File: config.mk
export PLATFORM = ihp-sg13g2
export DESIGN_NAME = branch_seq
export DESIGN_NICKNAME = d
export VERILOG_FILES = /design/src/rtl/branch_seq.sv
export SDC_FILE = /design/constraint.sdc
export NUM_CORES = 1
export LEC_CHECK = 0
export ABC_AREA = 1
export BUFFER_PORTS_ARGS = -buffer_cell sg13g2_buf_4
export CORE_UTILIZATION = 34
export DETAILED_ROUTE_END_ITERATION = 10
export MAX_ROUTING_LAYER = Metal4
export PLACE_DENSITY = 0.5
export RECOVER_POWER = 50
export SLEW_MARGIN = 20
export SYNTH_ARGS = -nofsm -noshare
export SYNTH_HDL_FRONTEND = slang
export SYNTH_SLANG_ARGS = --single-unit
File: constraint.sdc
create_clock -name clk -period 2.7 [get_ports clk]
set_input_delay 0.54 -clock clk [delete_from_list [all_inputs] [get_ports clk]]
set_output_delay 0.54 -clock clk [all_outputs]
set_load 0.05 [all_outputs]
File: src/rtl/branch_seq.sv
// Branch-resolution sequencer for the LEGv8 EX stage: NZVC flag register,
// PC mux select, pipeline flush pulses, wrong-path squash window and branch counters.
module branch_seq #(
    parameter int FLUSH_CYCLES = 2,
    parameter int CNT_W        = 32
) (
    input  logic             clk,
    input  logic             rst,
    input  logic             ex_valid,
    input  logic             ex_IsBranch,
    input  logic             ex_SetFlags,
    input  logic [1:0]       ex_PCSrc,
    input  logic             Zero,
    input  logic             Negative,
    input  logic             Overflow,
    input  logic             Co,
    input  logic             stall_in,
    input  logic             cnt_clr,
    output logic [1:0]       PCSel,
    output logic             flush_IFID,
    output logic             flush_IDEX,
    output logic             ex_kill,
    output logic             Flag_N,
    output logic             Flag_Z,
    output logic             Flag_V,
    output logic             Flag_C,
    output logic [CNT_W-1:0] br_total,
    output logic [CNT_W-1:0] br_taken
);

    typedef enum logic {
        RUN,
        SQUASH
    } state_t;

    localparam logic [3:0] SQUASH_LOAD = 4'((FLUSH_CYCLES == 0) ? 0 : FLUSH_CYCLES - 1);
    localparam logic [CNT_W-1:0] CNT_MAX = '1;

    state_t     state_q, state_d;
    logic [3:0] cnt_q, cnt_d;
    logic       act;
    logic       redirect;

    // Reset gates the combinational outputs so a reset landing mid-squash never
    // leaks a kill or a redirect into the pipeline during the reset cycle.
    always_comb begin
        act        = (state_q == RUN) && ex_valid && !stall_in && !rst;
        redirect   = act && (ex_PCSrc != 2'b00);
        PCSel      = act ? ex_PCSrc : 2'b00;
        flush_IFID = redirect;
        flush_IDEX = redirect;
        ex_kill    = (state_q == SQUASH) && !rst;
    end

    always_comb begin
        state_d = state_q;
        cnt_d   = cnt_q;
        case (state_q)
            RUN: begin
                if (redirect && (FLUSH_CYCLES != 0)) begin
                    state_d = SQUASH;
                    cnt_d   = SQUASH_LOAD;
                end
            end
            SQUASH: begin
                if (!stall_in) begin
                    if (cnt_q == 4'd0) begin
                        state_d = RUN;
                    end else begin
                        cnt_d = cnt_q - 4'd1;
                    end
                end
            end
            default: begin
                state_d = RUN;
                cnt_d   = 4'd0;
            end
        endcase
    end

    always_ff @(posedge clk) begin
        if (rst) begin
            state_q <= RUN;
            cnt_q   <= 4'd0;
        end else begin
            state_q <= state_d;
            cnt_q   <= cnt_d;
        end
    end

    always_ff @(posedge clk) begin
        if (rst) begin
            Flag_N <= 1'b0;
            Flag_Z <= 1'b0;
            Flag_V <= 1'b0;
            Flag_C <= 1'b0;
        end else if (act && ex_SetFlags) begin
            Flag_N <= Negative;
            Flag_Z <= Zero;
            Flag_V <= Overflow;
            Flag_C <= Co;
        end
    end

    // Counters saturate instead of wrapping; a clear beats a same-cycle increment.
    always_ff @(posedge clk) begin
        if (rst || cnt_clr) begin
            br_total <= '0;
            br_taken <= '0;
        end else if (act && ex_IsBranch) begin
            if (br_total != CNT_MAX) begin
                br_total <= br_total + CNT_W'(1);
            end
            if ((ex_PCSrc != 2'b00) && (br_taken != CNT_MAX)) begin
                br_taken <= br_taken + CNT_W'(1);
            end
        end
    end

endmodule

==> results of run 1 <==
worst min-delay path by stage:
| stage | startpoint | endpoint | slack [ns] | cells after the start |
|---|---|---|---|---|
| 5_1_grt | cnt_q[3]$_SDFFE_PP0P_ | cnt_q[3]$_SDFFE_PP0P_ | 0.30 | 1 |
| 4_1_cts | cnt_q[3]$_SDFFE_PP0P_ | cnt_q[3]$_SDFFE_PP0P_ | 0.28 | 1 |
| 3_3_place_gp | cnt_q[3]$_SDFFE_PP0P_ | cnt_q[3]$_SDFFE_PP0P_ | 0.28 | 1 |
| 2_1_floorplan | cnt_q[3]$_SDFFE_PP0P_ | cnt_q[3]$_SDFFE_PP0P_ | 0.26 | 1 |
| 3_5_place_dp | cnt_q[3]$_SDFFE_PP0P_ | cnt_q[3]$_SDFFE_PP0P_ | 0.28 | 1 |
| 6_report | Flag_Z$_SDFFE_PP0P_ | Flag_Z$_SDFFE_PP0P_ | 0.28 | 2 |
logic make-up (layout without fill, tap and decap cells):
logic type,count (synthesis),in the layout,share of synthesized area [%]
and+or+nand+nor,325,325,34.9
buffers and inverters,92,241,8.73
DFF,73,73,44.8
AOI/OAI and AO/OA,57,57,6.59
xor gates and xnor gates,27,27,4.91
other,1,73,0.0910
power by group through the flow:
stage	Combinational, mW	Sequential [mW]	Clock (mW)
3_3_place_gp	0.126	1.50	0
6_report	0.121	1.49	1.28
2_1_floorplan	0.0738	1.51	0
3_5_place_dp	0.127	1.50	0
4_1_cts	0.127	1.49	1.31
5_1_grt	0.137	1.49	1.36
worst max-delay path: cells and delay by family, from the launching register on:
kind	cells	cell delay [ns]
AND/OR/NAND/NOR	13	1.76
AO/OA/AOI/OAI	1	0.07
buffers and inverters	3	0.32
flip-flops	1	0.19
metal layers:
metal	vias to the layer above	wire length, µm
Metal3	41	7190
Metal1	2268	-
Metal5	-	0
Metal4	0	226
Metal2	1772	8980
cell type report:
| cell class | instances | area [µm²] |
|---|---|---|
| multi-input combinational | 409 | 3750 |
| sequential | 73 | 3580 |
| fill | 1486 | 12800 |
| clock inverter | 7 | 38.1 |
| tie | 73 | 530 |
| inverter | 63 | 356 |
| clock buffer | 17 | 749 |
| timing repair buffer | 154 | 1280 |
sequential cells by signal (all words and copies together), names as in the netlist:
signal,flops
Flag_V,1
br_total,32
state_q,1
Flag_C,1
Flag_Z,1
br_taken,32
cnt_q,4
Flag_N,1
Yosys cell counts:
library cell       n  share of area, %
sg13g2_nand2_1   111                10
sg13g2_dfrbpq_1   73                45
sg13g2_nor2_1     65               5.9
sg13g2_inv_1      62               4.2
sg13g2_nand3_1    54               6.1
sg13g2_a21oi_1    42               4.8
sg13g2_xnor2_1    25               4.5
sg13g2_nor2_2     21               2.9
sg13g2_nand4_1    19               2.6
sg13g2_nor3_1     19               2.2
sg13g2_buf_1      18               1.6
sg13g2_nor2b_1    13               1.5
sg13g2_o21ai_1    12               1.4
sg13g2_nor3_2      8               1.6
sg13g2_buf_4       7               1.3
sg13g2_nand2b_1    7              0.80
sg13g2_and2_1      3              0.34
sg13g2_a21o_1      2              0.32
sg13g2_buf_16      2               1.1
sg13g2_buf_2       2              0.23
sg13g2_nand2_2     2              0.27
sg13g2_xor2_1      2              0.36
sg13g2_a22oi_1     1              0.14
sg13g2_and3_1      1              0.16
sg13g2_inv_8       1              0.23
sg13g2_nor4_1      1              0.14
sg13g2_nor4_2      1              0.27
sg13g2_tiehi       1             0.091
through the flow:
stage / instances / power, mW / setup TNS [ns] / cell area, µm²
after global routing: 796 / 2.98 / -0.00346 / 10300
after floorplan: 647 / 1.59 / 0 / 8500
after CTS: 779 / 2.93 / 0 / 10600
after detailed placement: 755 / 1.63 / 0 / 9790
after global placement: 755 / 1.63 / 0 / 9790
final: 796 / 2.89 / 0 / 10300
cell usage in the layout (no fill, tap or decap), types with 2 or more instances in the layout:
cell type / synthesis / routed
sg13g2_xor2_1: 2 / 2
sg13g2_buf_16: 2 / 16
sg13g2_inv_1: 62 / 69
sg13g2_buf_2: 2 / 11
sg13g2_nor2b_1: 13 / 13
sg13g2_a21oi_1: 42 / 42
sg13g2_nand2_2: 2 / 2
sg13g2_buf_1: 18 / 123
sg13g2_dfrbpq_1: 73 / 72
sg13g2_and2_1: 3 / 3
sg13g2_nor2_2: 21 / 21
sg13g2_tiehi: 1 / 73
sg13g2_xnor2_1: 25 / 25
sg13g2_nand2b_1: 7 / 7
sg13g2_o21ai_1: 12 / 12
sg13g2_nor3_1: 19 / 12
sg13g2_a21o_1: 2 / 2
sg13g2_nor2_1: 65 / 65
sg13g2_buf_4: 7 / 20
sg13g2_nand4_1: 19 / 19
sg13g2_nor3_2: 8 / 15
sg13g2_nand3_1: 54 / 54
sg13g2_nand2_1: 111 / 111
timing repair:
| action | CTS | global route |
|---|---|---|
| endpoints found under the setup margin | 0 | 57 |
| setup buffers | 0 | 17 |
| resized for setup | 0 | 15 |
| hold buffers | 0 | 0 |
==> impl_results.rst, run 1 <==
.. list-table::
   :header-rows: 1

   * - Metric
     - Value
   * - Clk sink count
     - 73
   * - Part of the total power dissipated in combinational logic
     - 4.2%
   * - Wire length of the first global-routing pass
     - 26400 µm
   * - Total global-route track usage
     - 8.90%
   * - Maximum VDD drop
     - 6.47 mV
   * - Kind of capture point of the worst setup path
     - flip-flop
   * - Number of max-fanout violations in the final report
     - 1
   * - Post-Route Skew
     - 0.00506 ns
   * - Max-capacitance violation count
     - 0
   * - WHS
     - 0.282 ns
   * - Max Clk Rate
     - 0.406 GHz
   * - Peak fanout along the critical path
     - 8
   * - Power share of the sequential group
     - about half
   * - Reg2Reg Capture Point
     - br_total[7]$_SDFFE_PP0P_
   * - Post-synthesis average cell area
     - 13.9 µm²
   * - Tmin final
     - 2.46 ns
   * - Dpl hpwl
     - 12700 µm
   * - Cell leakage power
     - slightly above 800 nW
   * - Share of the yosys chip area belonging to registers
     - between 40 and 50%
   * - Grt Metal2 use
     - approximately 16%
   * - Startpoint-to-endpoint class of the critical path
     - reg -> reg
   * - Number of buffers on the longest clock path
     - 2
   * - Total clock buffers created by CTS
     - 17
   * - Vias per cell
     - 5.13
   * - CP max stage delay
     - 0.21 ns
   * - Register-to-register setup slack
     - 0.24 ns
   * - Switching part of the total
     - 16.3%
   * - Data arrival time of the worst path
     - between 2 and 3 ns
   * - Area growth from synthesis to layout
     - 28.9%
   * - Fraction of the cycle the final worst path needs
     - between 90% and 100%
   * - Reported net switching power
     - around 0.47 mW
   * - Count of final setup violators
     - 0
   * - Iteration count of the initial detailed-routing pass
     - 4
   * - Io pins
     - 86
   * - Total Die Area
     - ~35000 µm²
   * - Top Usage Layer GRT
     - Metal2
   * - Starting density of the core
     - between 30% and 40%
   * - Well-tap cell count
     - 0
   * - Number of antenna violations at the first check in global routing
     - 0
   * - Max-slew headroom
     - 89.6%
   * - Fraction of final layout cells sized beyond drive strength 1
     - 11.2%
   * - Class of the tightest hold or removal check
     - reg -> reg
   * - Setup slack at placement
     - 0.127 ns
   * - Clock slew at the register clock pins of the worst setup and hold paths
     - 0.03 ns
   * - Metal4 global-route usage
     - 0.113%
   * - Core area
     - around 23000 µm²
   * - Clock latency at the later pin of the worst-skew pair
     - 0.30 ns
   * - Starting DRT DRC Count
     - 167
   * - Critical register-to-register path startpoint
     - br_total[0]$_SDFFE_PP0P_
   * - Post-layout worst setup margin
     - 0.237 ns
   * - Number of levels in the clock H-tree
     - 4
   * - Gate count of the mapped netlist
     - 575
   * - Warning count from the yosys run
     - 1
   * - Nets
     - 804
   * - Type of origin of the critical path
     - flip-flop
   * - Violations in the final reports
     - max-fanout violations
   * - Fin util
     - 44.6%
   * - Critical Path End
     - br_total[7]$_SDFFE_PP0P_
   * - Synth Cell Area
     - 7980 µm²
   * - Actual transition at the worst max-transition pin
     - 0.261 ns
   * - Pwr per Cell Area
     - between 200 and 300 nW/µm²
   * - Maximum number of pins on one net before global-route repair
     - 17
   * - Die outline height
     - 188 µm
   * - Vias after detailed routing
     - 4081
   * - Length in cells of the worst reg-to-reg path
     - 17
   * - Worst path required time
     - 2.87 ns
   * - Per-cell routed wire length
     - 20.6 µm
   * - Outcome
     - finished with violations
   * - Clock tree from TritonCTS
     - built
   * - Crit-path cells
     - nand3_1, nor3_2, nand4_1, nor3_2, nand4_1, nor3_2, nand4_1, nor3_2, nand4_1, nor3_2, nand4_1, buf_2, buf_4, buf_2, nand2_1, nand2_1, a21oi_1
   * - Number of storage elements in the synthesis netlist
     - 73
   * - Final number of hold-violating endpoints
     - 0
   * - Rows
     - 40
   * - Internal power summed over all cells
     - 2.41 mW
   * - DRC violation count after routing
     - 0
   * - Power share of the clock group
     - about 44%
   * - Number of distinct standard cells referenced by the synthesized netlist
     - 28
   * - Number of nets with antenna violations after routing
     - 0
   * - Final estimated routing congestion in global placement
     - about 0.6
   * - Max-slew violations
     - 0
   * - Port Buf Inserts
     - 85
   * - Overall routed net length
     - about 16000 µm
   * - Startpoint of the most critical setup path
     - br_total[0]$_SDFFE_PP0P_
   * - Antenna fix cells
     - 0
   * - Horizontal die dimension
     - 188 µm
   * - Buffer cell driving the clock tree root
     - sg13g2_buf_8
   * - Via count of the first global-routing pass
     - 4204
   * - Crit-path slowest cell
     - sg13g2_nand4_1
   * - Total congestion overflow
     - 0
   * - Metal3 routing resource usage after global routing
     - 10.1%
(Power assumes the default switching activity.)
==> run 2: changes to the inputs <==
--- a/config.mk
+++ b/config.mk
@@ -5,7 +5,6 @@
 export SDC_FILE = /design/constraint.sdc
 export NUM_CORES = 1
 export LEC_CHECK = 0
-export ABC_AREA = 1
 export BUFFER_PORTS_ARGS = -buffer_cell sg13g2_buf_4
 export CORE_UTILIZATION = 34
 export DETAILED_ROUTE_END_ITERATION = 10
==> run 2 against run 1 <==
Against the previous run:
- the flow still finishes with violations (max-fanout violations)
- non-clock buffer count down 48
- sequential power about the same
- global-route usage about the same
- register-to-register slack better by 0.68 ns
- sequential cell count unchanged
- largest cell class unchanged
- highest routed layer unchanged
==> impl_results.rst, run 2 <==
.. list-table::
   :header-rows: 1

   * - Metric
     - Value
   * - Number of buffers on the longest clock path
     - 2 (unchanged)
   * - Type of origin of the critical path
     - input port
   * - Crit-path slowest cell
     - sg13g2_nor2_1
   * - DRC violation count after routing
     - 0 (unchanged)
   * - Unrepaired setup endpoints after global routing
     - false
   * - Placement Cell Area
     - 9380 µm² (-4.3%)
   * - Max-slew headroom
     - 82.3% (-7.3 points)
   * - Total congestion overflow
     - 0 (unchanged)
   * - Gate count of the mapped netlist
     - 500 (-13%)
   * - CTS hold repair buffers
     - 0 (unchanged)
   * - Metal3 layer wire length in the routed design
     - 7280 µm (+1.3%)
   * - Fin util
     - 43.5% (-1.1 points)
   * - Number of distinct standard cells referenced by the synthesized netlist
     - 32 (+14%)
   * - Share of the yosys chip area belonging to registers
     - 45.8% (+1.0 points)
   * - Register-to-register setup slack
     - 0.92 ns (+0.68 ns)
   * - Nets
     - 669 (-17%)
   * - Vias after detailed routing
     - 3916 (-4.0%)
   * - Antenna fix cells
     - 0 (unchanged)
   * - Sum of routed wire segments on Metal2
     - 8620 µm (-4.0%)
   * - Number of nets with antenna violations after routing
     - 0 (unchanged)
   * - Leading cell types by count after synthesis
     - sg13g2_dfrbpq_1 (73), sg13g2_nor2_1 (43), sg13g2_a21oi_1 (42), sg13g2_o21ai_1 (35), sg13g2_and2_1 (32)
   * - Class of the tightest hold or removal check
     - reg -> reg
   * - Layout Cell Area excl Fill
     - 9690 µm² (-5.8%)
   * - Clock slew at the register clock pins of the worst setup and hold paths
     - 0.03 ns (about the same)
   * - Per-cell routed wire length
     - 24.3 µm (+18%)
   * - Area growth from synthesis to layout
     - 24.2%
   * - Post-cts resize count
     - 0 (unchanged)
   * - Actual transition at the worst max-transition pin
     - 0.443 ns (+0.182 ns)
   * - Setup slack at placement
     - 0.669 ns (+0.542 ns)
   * - Data arrival time of the worst path
     - 1.38 ns (-1.25 ns)
   * - Dpl hpwl
     - 12400 µm (-2.2%)
   * - Leading cell types in the layout, fill and taps excluded
     - sg13g2_buf_1 (86), sg13g2_dfrbpq_1 (73), sg13g2_tiehi (73)
   * - Reported net switching power
     - 0.435 mW (-7.8%)
   * - Power share of the clock group
     - 45.4% (+1.1 points)
   * - Post-synthesis average cell area
     - 15.6 µm² (+12%)
   * - Starting DRT DRC Count
     - 224 (+34%)
   * - Clk sink count
     - 73 (unchanged)
   * - Clock tree from TritonCTS
     - built
   * - Number of max-fanout violations in the final report
     - 1 (unchanged)
   * - Max Clk Rate
     - 0.520 GHz (+28%)
   * - Post-Place Cells
     - 637 (-16%)
   * - CP max stage delay
     - 0.28 ns (+0.07 ns)
   * - Post-layout worst setup margin
     - 0.778 ns (+0.541 ns)
   * - Maximum VDD drop
     - 3.24 mV (-50%)
   * - Fraction of the cycle the final worst path needs
     - 71.2% (-20 points)
   * - Well-tap cell count
     - 0 (unchanged)
   * - Port Buf Inserts
     - 85 (unchanged)
   * - Crit-path cells
     - buf_1, nand2b_1, nor2_1, and2_1, buf_4
   * - Peak fanout along the critical path
     - 7 (-1)
   * - Via count of the first global-routing pass
     - 3982 (-5.3%)
   * - Die outline height
     - 186 µm (-0.92%)
   * - Overall routed net length
     - 16000 µm (-2.1%)
   * - Fraction of final layout cells sized beyond drive strength 1
     - 6.66% (-4.5 points)
   * - Area leader, netlist
     - sg13g2_dfrbpq_1
   * - Total Die Area
     - 34800 µm² (-1.8%)
   * - Top post-synthesis cells by area
     - sg13g2_dfrbpq_1 (46%), sg13g2_a21oi_1 (4.9%), sg13g2_mux2_1 (4.9%)
   * - Maximum number of pins on one net before global-route repair
     - 17 (unchanged)
   * - Core area
     - 22300 µm² (-3.4%)
   * - Horizontal die dimension
     - 186 µm (-0.92%)
   * - Outcome
     - finished with violations
   * - Number of non-filler instances in the completed layout
     - 661 (-17%)
   * - Number of levels in the clock H-tree
     - 4 (unchanged)
   * - Synth Cell Area
     - 7800 µm² (-2.3%)
   * - Cell leakage power
     - 819 nW (-1.3%)
   * - Buffer cell driving the clock tree root
     - sg13g2_buf_8
   * - Internal power summed over all cells
     - 2.38 mW (-1.2%)
   * - Power share of the sequential group
     - 52.1% (+0.6 points)
   * - Commonest non-fill, non-tap cell in the layout
     - sg13g2_buf_1
   * - Starting density of the core
     - 35.0% (+0.42 points)
   * - Violations in the final reports
     - max-fanout violations
   * - Post-Route Skew
     - 0.0176 ns (+0.0126 ns)
   * - Max-capacitance violation count
     - 0 (unchanged)
   * - Number of antenna violations at the first check in global routing
     - 0 (unchanged)
   * - Clock latency at the later pin of the worst-skew pair
     - 0.31 ns (about the same)
   * - Part of the total power dissipated in combinational logic
     - 2.5% (-1.7 points)
   * - Iteration count of the initial detailed-routing pass
     - 6 (+2)
   * - Routed Metal4 length
     - 145 µm (-36%)
   * - Kind of capture point of the worst setup path
     - output pin
   * - Warning count from the yosys run
     - 1 (unchanged)
   * - Worst path required time
     - 2.16 ns (-0.71 ns)
   * - Total clock buffers created by CTS
     - 17 (unchanged)
   * - Number of storage elements in the synthesis netlist
     - 73 (unchanged)
   * - Final total negative setup slack
     - 0 ns (unchanged)
   * - Tmin final
     - 1.92 ns (-0.541 ns)
   * - Io pins
     - 86 (unchanged)
   * - Wire length of the first global-routing pass
     - 25300 µm (-3.9%)
   * - Post-CTS setup buffers
     - 0 (unchanged)
   * - Startpoint-to-endpoint class of the critical path
     - in -> out
   * - Count of final setup violators
     - 0 (unchanged)
   * - Max-slew violations
     - 0 (unchanged)
   * - Cell with the most instances after synthesis
     - sg13g2_dfrbpq_1
   * - Rows
     - 39 (-2.5%)
   * - Largest registers
     - br_taken: 32 flops, br_total: 32 flops, cnt_q: 4 flops
   * - Final estimated routing congestion in global placement
     - 0.605 (-0.75%)
   * - Vias per cell
     - 5.92 (+16%)
   * - Final number of hold-violating endpoints
     - 0 (unchanged)
   * - Total global-route track usage
     - 8.89% (-0.014 points)
   * - Top cell type's share of synthesized area
     - 45.8% (+1.0 points)
   * - Switching part of the total
     - 15.4% (-0.92 points)
   * - Pwr per Cell Area
     - 291 nW/µm² (+3.8%)
   * - Primary flip-flop cell chosen by synthesis mapping
     - sg13g2_dfrbpq_1
run 2: changes by cell type after synthesis, moves of 23 or more:
cell / change
sg13g2_xnor2_1: -24
sg13g2_nand2_1: -87
sg13g2_and2_1: +29
sg13g2_inv_1: -45
sg13g2_nand3_1: -26
sg13g2_o21ai_1: +23
run 2: cells by family (layout without fill, tap and decap cells):
group	after synthesis	in the layout	share of synthesized area, %
mux	21	21	4.88
other cells	1	73	0.0930
compound gates	80	80	9.49
buf+inv	58	147	5.47
flops	73	73	45.8
simple gates	266	266	34.0
xor+xnor	1	1	0.186
run 2: layer usage:
layer	up-vias	share of wire, %	track usage (%)
Metal1	2095	-	-
Metal2	1784	54	15.6
Metal3	37	45	10.6
Metal4	0	0.90	0
Metal5	-	0	-
run 2: layout make-up:
cell class              instances  area, µm²
clock buffers                  17        749
clock inverters                 7       38.1
fillers                      1418      12600
inverters                      17       92.5
multi-input cells             368       3780
flip-flops and latches         73       3580
tie cells                      73        530
repair buffers                106        914
run 2: worst paths after layout:
check	startpoint	to	cells after the start
worst min register to register	cnt_q[3]$_SDFFE_PP0P_	cnt_q[3]$_SDFFE_PP0P_	2
worst max register to register	br_total[12]$_SDFFE_PP0P_	br_total[28]$_SDFFE_PP0P_	6
worst min-delay path	cnt_q[3]$_SDFFE_PP0P_	cnt_q[3]$_SDFFE_PP0P_	2
worst max-delay path	rst	PCSel[0]	5
run 2: power by group through the flow:
stage                     clock, mW  sequential (mW)  combinational [mW]
final                          1.28             1.47              0.0704
after global routing           1.36             1.47              0.0808
after CTS                      1.31             1.47              0.0721
after detailed placement          0             1.48              0.0719
after global placement            0             1.48              0.0711
after floorplan                   0             1.49              0.0436
run 2: per-stage QoR:
stage          total power, mW  hold slack (ns)
2_1_floorplan             1.53            0.254
5_1_grt                   2.91            0.298
3_3_place_gp              1.55            0.267
4_1_cts                   2.85            0.278
3_5_place_dp              1.56            0.268
6_report                  2.82            0.273
run 2: critical path: cells and delay by family:
kind                   cells  cell delay, ns
and+or+nand+nor            3            0.62
buffers and inverters      2            0.22
